$ cat config.mk
export PLATFORM = asap7
export DESIGN_NAME = fdcr_delay_line
export DESIGN_NICKNAME = d
export VERILOG_FILES = /design/src/rtl/fdcr_delay_line.sv
export SDC_FILE = /design/constraint.sdc
export NUM_CORES = 1
export LEC_CHECK = 0
export ABC_AREA = 1
export BUFFER_PORTS_ARGS = -buffer_cell BUFx2_ASAP7_75t_R
export CAP_MARGIN = 30
export CORE_ASPECT_RATIO = 0.9
export CORE_UTILIZATION = 59
export CORNER = TC
export CTS_CLUSTER_SIZE = 25
export DETAILED_ROUTE_END_ITERATION = 6
export PLACE_DENSITY = 0.95
export REMOVE_ABC_BUFFERS = 1
export SYNTH_ARGS = -nofsm -noshare
export SYNTH_HDL_FRONTEND = slang
export SYNTH_SLANG_ARGS = --single-unit
$ cat constraint.sdc
# times in ps, capacitances in fF
create_clock -name i_clk -period 470 [get_ports i_clk]
set_clock_uncertainty 20 [all_clocks]
set_input_delay 47 -clock i_clk [delete_from_list [all_inputs] [get_ports i_clk]]
set_output_delay 47 -clock i_clk [all_outputs]
set_load 1 [all_outputs]
$ cat src/rtl/fdcr_delay_line.sv
// fdcr_delay_line: WIDTH x DEPTH register delay line with async clear, sync reset to SR_VAL,
// clock enable, selectable tap output and saturating fill tracking.
module fdcr_delay_line #(
    parameter int               WIDTH  = 4,
    parameter int               DEPTH  = 4,
    parameter logic [WIDTH-1:0] SR_VAL = '0,
    parameter int               TAP_W  = 2
) (
    input  logic             i_clk,
    input  logic             i_rc,
    input  logic             i_sr,
    input  logic             i_ce,
    input  logic [WIDTH-1:0] i_d,
    input  logic [TAP_W-1:0] i_tap,
    output logic [WIDTH-1:0] o_q,
    output logic [WIDTH-1:0] o_qt,
    output logic [TAP_W:0]   o_fill,
    output logic             o_full
);
    localparam logic [TAP_W:0] FULL_CNT = DEPTH[TAP_W:0];

    logic [WIDTH-1:0] r_stage [DEPTH];
    logic [TAP_W:0]   r_fill;
    logic [WIDTH-1:0] w_qt;

    always_ff @(posedge i_clk or posedge i_rc) begin
        if (i_rc) begin
            for (int i = 0; i < DEPTH; i++) r_stage[i] <= '0;
            r_fill <= '0;
        end else if (i_sr) begin
            for (int i = 0; i < DEPTH; i++) r_stage[i] <= SR_VAL;
            r_fill <= '0;
        end else if (i_ce) begin
            r_stage[0] <= i_d;
            for (int i = 1; i < DEPTH; i++) r_stage[i] <= r_stage[i-1];
            r_fill <= (r_fill == FULL_CNT) ? r_fill : r_fill + 1'b1;
        end
    end

    // Tap values beyond the last stage select nothing and read as zero.
    always_comb begin
        w_qt = '0;
        for (int i = 0; i < DEPTH; i++)
            if (i_tap == i[TAP_W-1:0]) w_qt = r_stage[i];
    end

    assign o_q    = r_stage[DEPTH-1];
    assign o_qt   = w_qt;
    assign o_fill = r_fill;
    assign o_full = (r_fill == FULL_CNT);
endmodule

==> flow_summary_export.csv, run 1 <==
group,metric,value,unit
global_routing,grt_pass1_wl,400,um
sta,fmax,3720,MHz
cells_and_area,ratio_of_cells_with_drive_above_1_in_the_final_layout,33.3,%
sta,hold_viol_final,0,
synthesis,sequential_element_share_of_the_synthesized_area,47.5,%
sta,final.setup.tns,0,ps
synthesis,synth-seq-cells,19,
clock_tree,numCtsBuffers,3,
detailed_routing,drt_wl_cell,1.38,um
sta,finalCriticalPeriod,269,ps
sta,maxSlewViolCount,0,
placement,post-dp-hpwl,185,um
clock_tree,htree_levels,1,
detailed_routing,post_drt_via_cell_ratio,5.76,
detailed_routing,drt_pre_antenna_iters,2,
detailed_routing,routed-via-count,1008,
synthesis,synth_top_cell_by_area,"DFFASRHQNx1_ASAP7_75t_R",
clock_tree,clock_root_cell,"BUFx2_ASAP7_75t_R",
cells_and_area,finalNetCount,152,
critical_path,worst-setup-path-type,"flop to primary output",
floorplanning,die_height,6.81,um
placement,post-place-ws,237,ps
cells_and_area,multi_input_comb_area,6.01,um^2
cells_and_area,area_growth_syn_to_layout,20.5,%
floorplanning,placeableCoreArea,24.3,um^2
sta,rsz0062_at_grt,"false",
synthesis,yosys_warnings,1,
global_routing,grt_max_degree,20,
synthesis,synthDominantCellAreaShare,47.5,%
min_path,worst_hold_path_type,"input pin to flop",
synthesis,synth_cell_type_count,21,
clock_tree,cts-root-to-sink-buffers,2,
cells_and_area,total_of_fill_cells_in_the_finished_design,116,
detailed_routing,detail-route-antenna-nets,0,
global_routing,grt-ovfl-total,0,
sta,layout_worst_path_cycle_share,57.3,%
critical_path,timing.critical_path.from_type,"flop",
sta,layout_setup_ws,201,ps
synthesis,syn-instance-count,103,
floorplanning,chipWidth,7.35,um
placement,numPortBuffers,21,
floorplanning,pin_count,22,
clock_tree,clk_latency_worst_skew_pair,45,ps
pwr,powerDensity,3760,mW/mm^2
sta,timing_worst_slew_pin_value,157,ps
clock_tree,tritoncts,"done",
pwr,vdd.ir_drop.worst,0.00192,V
floorplanning,die-area,50.0,um^2
floorplanning,initial_utilization,62.5,%
global_routing,grt_pass1_vias,962,
floorplanning,rows,17,
pwr,p_leak,11.4,nW
synthesis,syn_area_per_cell,0.147,um^2
synthesis,summed_instance_area_of_the_synthesized_netlist,15.2,um^2
cells_and_area,antenna-diode-count,0,
detailed_routing,drc_errors,0,
critical_path,endpoint_kind,"primary output",
critical_path,path_max_fanout,7,
detailed_routing,drt_wl_total,242,um
clock_tree,clk_pin_slew,31,ps
critical_path,cp_data_arrival_time,202,ps
detailed_routing,detailedRoute.firstIterationViolations,9,
critical_path,critical_path_required,403,ps
synthesis,netlist_top_cells_area,"DFFASRHQNx1_ASAP7_75t_R (47%), AO22x2_ASAP7_75t_R (9.6%), INVx1_ASAP7_75t_R (6.1%), AO22x1_ASAP7_75t_R (5.2%), AOI22x1_ASAP7_75t_R (4.8%)",
sta,setup-violations-final,0,
sta,relSlewSlack,51.0,%
flow_run,maxCapViolations,0,
placement,gpl.final_weighted_congestion,0.489,
clock_tree,clock_sink_count,19,
global_routing,grtUsageTotal,6.56,%
cells_and_area,regArea,7.20,um^2
status,outcome,"completed",
==> layout by cell type, fill, tap and decap left out, types with 3 or more instances in the layout <==
cell type,Yosys,routed
AND3x1_ASAP7_75t_R,4,4
TIEHIx1_ASAP7_75t_R,1,19
BUFx2_ASAP7_75t_R,4,29
DFFASRHQNx1_ASAP7_75t_R,19,19
AOI22x1_ASAP7_75t_R,5,5
NAND2x1_ASAP7_75t_R,4,4
AO22x1_ASAP7_75t_R,6,6
INVx1_ASAP7_75t_R,21,21
AOI21x1_ASAP7_75t_R,4,4
AO22x2_ASAP7_75t_R,10,10
NOR2x2_ASAP7_75t_R,3,3
NOR2x1_ASAP7_75t_R,6,6
==> metal layers <==
layer | GRT usage, % | wire length [um] | vias up
M4 | 2.51 | 24 | 19
M3 | 12.2 | 112 | 57
M1 | - | - | 387
M5 | 4.16 | 18 | 0
M7 | 0 | 0 | -
M2 | 13.8 | 86 | 545
M6 | 0 | 0 | 0
==> final cells by class <==
cell class              count  area share (%)
inverters                  24            6.22
multi-input cells          50            32.9
repair buffers             25            9.97
tie cells                  19            4.55
flip-flops and latches     19            39.4
well taps                  34            5.42
clock buffers               4            1.59
==> stage by stage <==
stage | hold slack (ps) | util, % | std cells | cell area, um^2 | total power (W)
CTS | 9.23 | 75.3 | 175 | 18.3 | 0.0000692
global route | 8.32 | 75.3 | 175 | 18.3 | 0.0000712
global placement | 50.1 | 72.9 | 167 | 17.7 | 0.0000461
finish | 10.2 | 75.3 | 175 | 18.3 | 0.0000688
floorplan | 33.4 | - | 112 | 15.2 | 0.0000419
detailed placement | 50.4 | 72.9 | 167 | 17.7 | 0.0000465
==> critical path, stage by stage, from the launching register on <==
cell and delay, ps:
DFFASRHQNx1_ASAP7_75t_R 90, AND3x1_ASAP7_75t_R 42, BUFx2_ASAP7_75t_R 23
==> worst paths after layout <==
kind / from / end / slack (ps) / depth (start not counted)
max reg2reg: o_fill[0] / o_fill[2] / 280 / 3
max in group asynchronous: i_rc / r_stage[11] / 386 / 2
min in group asynchronous: i_rc / r_stage[6] / 14 / 2
min reg2reg: r_stage[12] / r_stage[8] / 51 / 2
min: i_sr / o_fill[2] / 10 / 4
max: o_fill[0] / o_full / 201 / 2
==> report_power, final <==
| group | switching [W] | internal [W] |
|---|---|---|
| Sequential | 0.00000121 | 0.0000298 |
| Combinational | 0.00000934 | 0.00000562 |
| Clock | 0.0000141 | 0.00000870 |
==> flip-flops by register name (all words and copies together) (netlist names) <==
| register | cells |
|---|---|
| r_stage | 12 |
| o_fill | 3 |
| o_q | 4 |
==> cells by family (layout without fill, tap and decap cells) <==
| kind of cell | Yosys count | after routing | synth area share, % |
|---|---|---|---|
| other | 1 | 19 | 0.288 |
| AO/OA/AOI/OAI | 29 | 29 | 25.4 |
| buffers and inverters | 33 | 53 | 12.7 |
| AND/OR/NAND/NOR | 21 | 21 | 14.2 |
| flip-flops | 19 | 19 | 47.5 |
==> synth_stat cells (all sizes together) <==
library cell  instances
AOI21                 4
AO21                  2
NOR2                  9
AND3                  4
BUF                   9
OAI21                 2
NAND2                 4
AOI22                 5
INV                  24
AO22                 16
DFFASRHQN            19
TIEHI                 1
AND2                  2
NOR3                  2
==> timing repair <==
| item | in CTS | in global routing |
|---|---|---|
| gates resized for setup | 0 | 0 |
| setup buffers | 0 | 0 |
| hold endpoints to repair | 4 | 0 |
| setup endpoints to repair | 0 | 0 |
| hold buffers | 4 | 0 |
Power figures use the tool's default switching activity.
==> run 2: changes to the inputs <==
Settings changed: CORE_UTILIZATION 59 to 49, PLACE_DENSITY 0.95 to 0.88.
Clock period 470 ps to 230 ps, I/O delays scaled along.
==> run 2 against run 1 <==
- critical path depth unchanged
- clock power rose by 110%
- first-iteration DRC count rose to 3.8 times the previous value
- utilization decreased by 9.9 points
- power up 110%
- global-route usage decreased by 0.25 points
- worst setup slack worse by 190 ps
- wire length up 7.0%
- flip-flop and latch count unchanged
- count of clock-buffer cells in the layout unchanged
- sequential power up 100%
- critical path type unchanged
- highest routed layer unchanged
==> flow_summary_export.csv, run 2 (synthesis gave the netlist of run 1 again) <==
group,metric,value,unit
floorplanning,die_height,7.28,um
cells_and_area,largest_register_ff_count,12,
cells_and_area,final_cell_mix,"BUFx2_ASAP7_75t_R (35), INVx1_ASAP7_75t_R (20), DFFASRHQNx1_ASAP7_75t_R (19), TIEHIx1_ASAP7_75t_R (19), AO22x2_ASAP7_75t_R (10)",
cells_and_area,final_cells,193,
sta,timing_worst_slew_pin_value,153,ps
global_routing,grtUsageTotal,6.31,%
critical_path,timing.critical_path.from_type,"flop",
flow_run,maxCapViolations,0,
sta,setup-violations-final,0,
floorplanning,chipWidth,7.87,um
pwr,powerDensity,7460,mW/mm^2
clock_tree,htree_levels,1,
sta,finalCriticalPeriod,224,ps
cells_and_area,ratio_of_cells_with_drive_above_1_in_the_final_layout,40.0,%
floorplanning,pin_count,22,
cells_and_area,area_growth_syn_to_layout,28.8,%
critical_path,path_max_fanout,5,
cells_and_area,finalNetCount,166,
floorplanning,initial_utilization,50.7,%
sta,maxSlewViolCount,0,
critical_path,cp_data_arrival_time,181,ps
min_path,worst_hold_path_type,"input pin to flop",
critical_path,worst_path_cell_with_the_longest_stage_delay,"DFFASRHQNx1_ASAP7_75t_R",
sta,fmax,4470,MHz
floorplanning,rows,19,
min_path,worst_hold_path.num_cells,4,
clock_tree,clock_sink_count,19,
sta,rsz0062_at_grt,"true",
status,outcome,"completed",
clock_tree,tritoncts,"done",
critical_path,slowest_delay,78,ps
detailed_routing,detailedRoute.firstIterationViolations,34,
detailed_routing,drc_errors,0,
placement,gpl.final_weighted_congestion,0.480,
detailed_routing,post_drt_via_cell_ratio,5.42,
pwr,vdd.ir_drop.worst,0.00447,V
detailed_routing,detail-route-antenna-nets,0,
sta,relSlewSlack,52.0,%
critical_path,timing.reg2reg.worst_path_depth,6,
critical_path,critical_path_required,187,ps
critical_path,worst-setup-path-type,"flop to primary output",
clock_tree,cts-root-to-sink-buffers,2,
global_routing,grt_pass1_vias,1079,
sta,layout_worst_path_cycle_share,97.4,%
floorplanning,die-area,57.3,um^2
min_path,hold_path.startpoint,"i_d[0]",
critical_path,timing.critical_path.max_delay_family,"flip-flops",
global_routing,grt_max_degree,20,
placement,post-place-ws,41.7,ps
critical_path,rrSetupSlack,15,ps
placement,numPlacedInstances,171,
critical_path,crit-reg2reg-launch,"o_fill[1]",
global_routing,grt-ovfl-total,0,
placement,numPortBuffers,21,
critical_path,endpoint_kind,"primary output",
clock_tree,clock_root_cell,"BUFx2_ASAP7_75t_R",
clock_tree,clk_pin_slew,31,ps
sta,hold_viol_final,0,
min_path,worstHoldEndpoint,"r_stage[12]",
pwr,p_leak,13.2,nW
detailed_routing,drt_pre_antenna_iters,2,
global_routing,grt_pass1_wl,452,um
detailed_routing,drt_wl_cell,1.34,um
clock_tree,clk_latency_worst_skew_pair,45,ps
cells_and_area,total_of_fill_cells_in_the_finished_design,168,
cells_and_area,most_frequent_standard_cell_in_the_layout_excluding_fill_and_tap_cells,"BUFx2_ASAP7_75t_R",
placement,post-dp-hpwl,190,um
critical_path,worst_r2r_endpoint,"o_fill[2]",
detailed_routing,routed-via-count,1046,
cells_and_area,antenna-diode-count,0,
cells_and_area,top_register,"r_stage",
floorplanning,placeableCoreArea,29.9,um^2
critical_path,worstPathBufferInverterCount,1,
critical_path,timing.critical_path.cells,"AND3x1, BUFx3",
clock_tree,numCtsBuffers,3,
sta,layout_setup_ws,6.05,ps
detailed_routing,drt_wl_total,259,um
[run 2: per-stage QoR]
step	power (W)	area [um^2]	hold WS (ps)	setup TNS [ps]	utilization, %
after floorplan	0.0000856	15.2	9.38	0	-
after global placement	0.0000944	17.8	26.0	0	59.6
after detailed placement	0.0000950	17.8	26.3	0	59.6
after CTS	0.000145	19.2	3.63	0	64.3
after global routing	0.000152	19.6	1.95	-7.40	65.4
final	0.000146	19.6	4.60	0	65.4
[run 2: final cells by class]
| class | count | area [um^2] | area share [%] |
|---|---|---|---|
| clock buffer | 4 | 0.292 | 1.49 |
| inverter | 24 | 1.15 | 5.89 |
| multi-input combinational | 50 | 6.01 | 30.7 |
| sequential | 19 | 7.20 | 36.8 |
| tap | 38 | 1.11 | 5.67 |
| tie | 19 | 0.831 | 4.25 |
| timing repair buffer | 39 | 2.96 | 15.1 |
[run 2: worst register-to-register path, stage delays in order (launching register included)]
cell	delay, ps
DFFASRHQNx1_ASAP7_75t_R	80
BUFx3_ASAP7_75t_R	29
BUFx3_ASAP7_75t_R	18
NOR3x1_ASAP7_75t_R	14
OAI21x1_ASAP7_75t_R	10
BUFx2_ASAP7_75t_R	20
NOR2x1_ASAP7_75t_R	9
[run 2: repair_timing]
item | in CTS | in global routing
hold endpoints to repair | 25 | 0
hold buffers | 12 | 0
pin swaps | 0 | 1
resized for setup | 0 | 3
setup endpoints to repair | 1 | 4
setup buffers | 3 | 3
cloned | 0 | 0
[run 2: worst max path at each step]
stage                          start   endpoint  slack, ps  depth (start not counted)
after floorplan            o_fill[0]  o_fill[2]         53                          3
after detailed placement   o_fill[0]     o_full         42                          2
after global routing      r_stage[4]    o_qt[0]         -4                          4
after global placement     o_fill[0]     o_full         44                          2
after CTS                  o_fill[1]     o_full          2                          2
final                      o_fill[1]     o_full          6                          2
[run 2: layer usage]
layer  routed length [um]  share of wire, %  track usage, %
M2                     85                33            12.0
M4                     19               7.3            1.50
M6                      0                 0               0
M5                     15               5.8            3.69
M3                    137                53            13.7
M7                      0                 0               0
[run 2: where the power goes]
part | switching [W] | leakage (nW) | internal [W]
Combinational | 0.0000212 | 10.1 | 0.0000152
Sequential | 0.00000161 | 2.77 | 0.0000610
Clock | 0.0000290 | 0.273 | 0.0000178
Total | 0.0000518 | 13.2 | 0.0000940
==> run 3: changes to the inputs <==
Settings changed: MAX_ROUTING_LAYER set to M5.
==> run 3 against run 2 <==
- worst setup slack worse by 0.077 ps
- register-to-register slack about the same
- utilization unchanged
- first-iteration DRC count down 8.8%
- clock power about the same
- largest cell class unchanged
- critical path depth unchanged
- flip-flop and latch count unchanged
- critical path type unchanged
- global-route usage up 2.0 points
==> flow_summary_export.csv, run 3 (synthesis gave the netlist of run 1 again) <==
group,metric,value,unit
status,outcome,"completed",
cells_and_area,finalNetCount,166,
cells_and_area,finish.instance_area,19.6,um^2
cells_and_area,largest_register_ff_count,12,
cells_and_area,antenna-diode-count,0,
global_routing,grt_pass1_vias,1075,
critical_path,critical_path_required,187,ps
clock_tree,clock_sink_count,19,
pwr,switching_share,35.6,%
floorplanning,die-area,57.3,um^2
critical_path,cp_data_arrival_time,181,ps
pwr,combinationalPowerShare,25.0,%
floorplanning,chipWidth,7.87,um
sta,maxSlewViolCount,0,
cells_and_area,most_frequent_standard_cell_in_the_layout_excluding_fill_and_tap_cells,"BUFx2_ASAP7_75t_R",
detailed_routing,detailedRoute.firstIterationViolations,31,
sta,relSlewSlack,52.1,%
clock_tree,htree_levels,1,
clock_tree,clk_latency_worst_skew_pair,45,ps
pwr,p_clk_share,32.2,%
detailed_routing,drc_errors,0,
cells_and_area,final_cell_mix,"BUFx2_ASAP7_75t_R (35), INVx1_ASAP7_75t_R (20), DFFASRHQNx1_ASAP7_75t_R (19), TIEHIx1_ASAP7_75t_R (19), AO22x2_ASAP7_75t_R (10)",
cells_and_area,top_register,"r_stage",
placement,post-dp-hpwl,190,um
critical_path,endpoint_kind,"primary output",
floorplanning,die_height,7.28,um
detailed_routing,m4RoutedLength,16,um
floorplanning,placeableCoreArea,29.9,um^2
critical_path,crit-reg2reg-launch,"o_fill[1]",
detailed_routing,post_drt_via_cell_ratio,5.37,
detailed_routing,routed-via-count,1036,
min_path,worstHoldEndpoint,"r_stage[12]",
pwr,seq_power_share,42.9,%
cells_and_area,finish.utilization,65.4,%
global_routing,grt_pass1_wl,452,um
pwr,p_leak,13.2,nW
min_path,worst_hold_path_type,"input pin to flop",
pwr,vdd.ir_drop.worst,0.00447,V
cells_and_area,area_growth_syn_to_layout,28.8,%
sta,hold_viol_final,0,
placement,numPlacedInstances,171,
floorplanning,rows,19,
sta,worst_hold_slack,4.47,ps
critical_path,timing.reg2reg.worst_path_depth,6,
min_path,hold_path.startpoint,"i_d[0]",
detailed_routing,drt_wl_total,259,um
sta,fmax,4460,MHz
critical_path,timing.critical_path.from_type,"flop",
floorplanning,pin_count,22,
global_routing,grt_max_degree,20,
cells_and_area,final_cells,193,
clock_tree,cts-root-to-sink-buffers,2,
pwr,powerDensity,7460,mW/mm^2
sta,layout_worst_path_cycle_share,97.4,%
detailed_routing,m3RoutedLength,138,um
global_routing,grt-ovfl-total,0,
global_routing,grtUsageTotal,8.27,%
clock_tree,numCtsBuffers,3,
critical_path,path_max_fanout,5,
detailed_routing,detail-route-antenna-nets,0,
sta,rsz0062_at_grt,"true",
clock_tree,clk_pin_slew,31,ps
min_path,worst_hold_path.num_cells,4,
sta,finalCriticalPeriod,224,ps
clock_tree,clock_root_cell,"BUFx2_ASAP7_75t_R",
pwr,int_pwr,0.0000940,W
detailed_routing,drt_wl_cell,1.34,um
placement,numPortBuffers,21,
clock_tree,tritoncts,"done",
critical_path,worst-setup-path-type,"flop to primary output",
flow_run,maxCapViolations,0,
critical_path,rrSetupSlack,15,ps
critical_path,worst_r2r_endpoint,"o_fill[2]",
floorplanning,initial_utilization,50.7,%
placement,gpl.final_weighted_congestion,0.523,
sta,timing_worst_slew_pin_value,153,ps
cells_and_area,ratio_of_cells_with_drive_above_1_in_the_final_layout,40.0,%
detailed_routing,drt_pre_antenna_iters,2,
placement,placed_area,17.8,um^2
detailed_routing,m2Wirelength,87,um
pwr,net-switching-power,0.0000519,W
sta,final.setup.tns,0,ps
sta,setup-violations-final,0,
run 3: cell counts in the layout (fill, tap and decap cells not counted):
Identical to the previous run, type by type.
run 3: final cells by class:
class | count | area [um^2]
flip-flops and latches | 19 | 7.20
clock buffers | 4 | 0.292
inverters | 24 | 1.15
multi-input cells | 50 | 6.01
fillers | 168 | 10.4
tie cells | 19 | 0.831
well taps | 38 | 1.11
repair buffers | 39 | 2.96
run 3: worst max-delay path by stage:
stage	start	slack, ps	end	cells after the start
floorplan	o_fill[0]	53	o_fill[2]	3
global placement	o_fill[0]	44	o_full	2
detailed placement	o_fill[0]	42	o_full	2
CTS	o_fill[1]	2	o_full	2
global route	r_stage[4]	-4	o_qt[0]	4
finish	o_fill[1]	6	o_full	2
run 3: per-layer routing:
| metal | GRT usage [%] | vias to the layer above | part of all wire [%] |
|---|---|---|---|
| M6 | - | 0 | 0 |
| M5 | 3.85 | 0 | 6.2 |
| M7 | - | - | 0 |
| M1 | - | 415 | - |
| M4 | 1.57 | 18 | 6.2 |
| M2 | 11.9 | 553 | 34 |
| M3 | 13.6 | 50 | 53 |
run 3: what timing repair did:
| action | 4_1_cts | 5_1_grt |
|---|---|---|
| setup buffers | 3 | 3 |
| resized for setup | 0 | 3 |
| hold buffers | 12 | 0 |
| setup endpoints to repair | 1 | 4 |
| endpoints found under the hold margin | 25 | 0 |
| pin swaps | 0 | 1 |
run 3: metrics by stage:
stage / power (W) / setup slack, ps
floorplan: 0.0000856 / 52.8
global placement: 0.0000944 / 44.4
detailed placement: 0.0000950 / 41.7
CTS: 0.000145 / 1.69
global route: 0.000152 / -4.07
finish: 0.000146 / 5.97
run 3: power by group through the flow:
stage               sequential (W)  combinational (W)   clock, W
detailed placement       0.0000655          0.0000295          0
CTS                      0.0000626          0.0000353  0.0000475
floorplan                0.0000651          0.0000205          0
global route             0.0000627          0.0000385  0.0000506
finish                   0.0000626          0.0000364  0.0000469
global placement         0.0000654          0.0000290          0
run 3: critical path, cell delays in order (launching register included):
cell                     delay [ps]
DFFASRHQNx1_ASAP7_75t_R          78
AND3x1_ASAP7_75t_R               36
BUFx3_ASAP7_75t_R                21
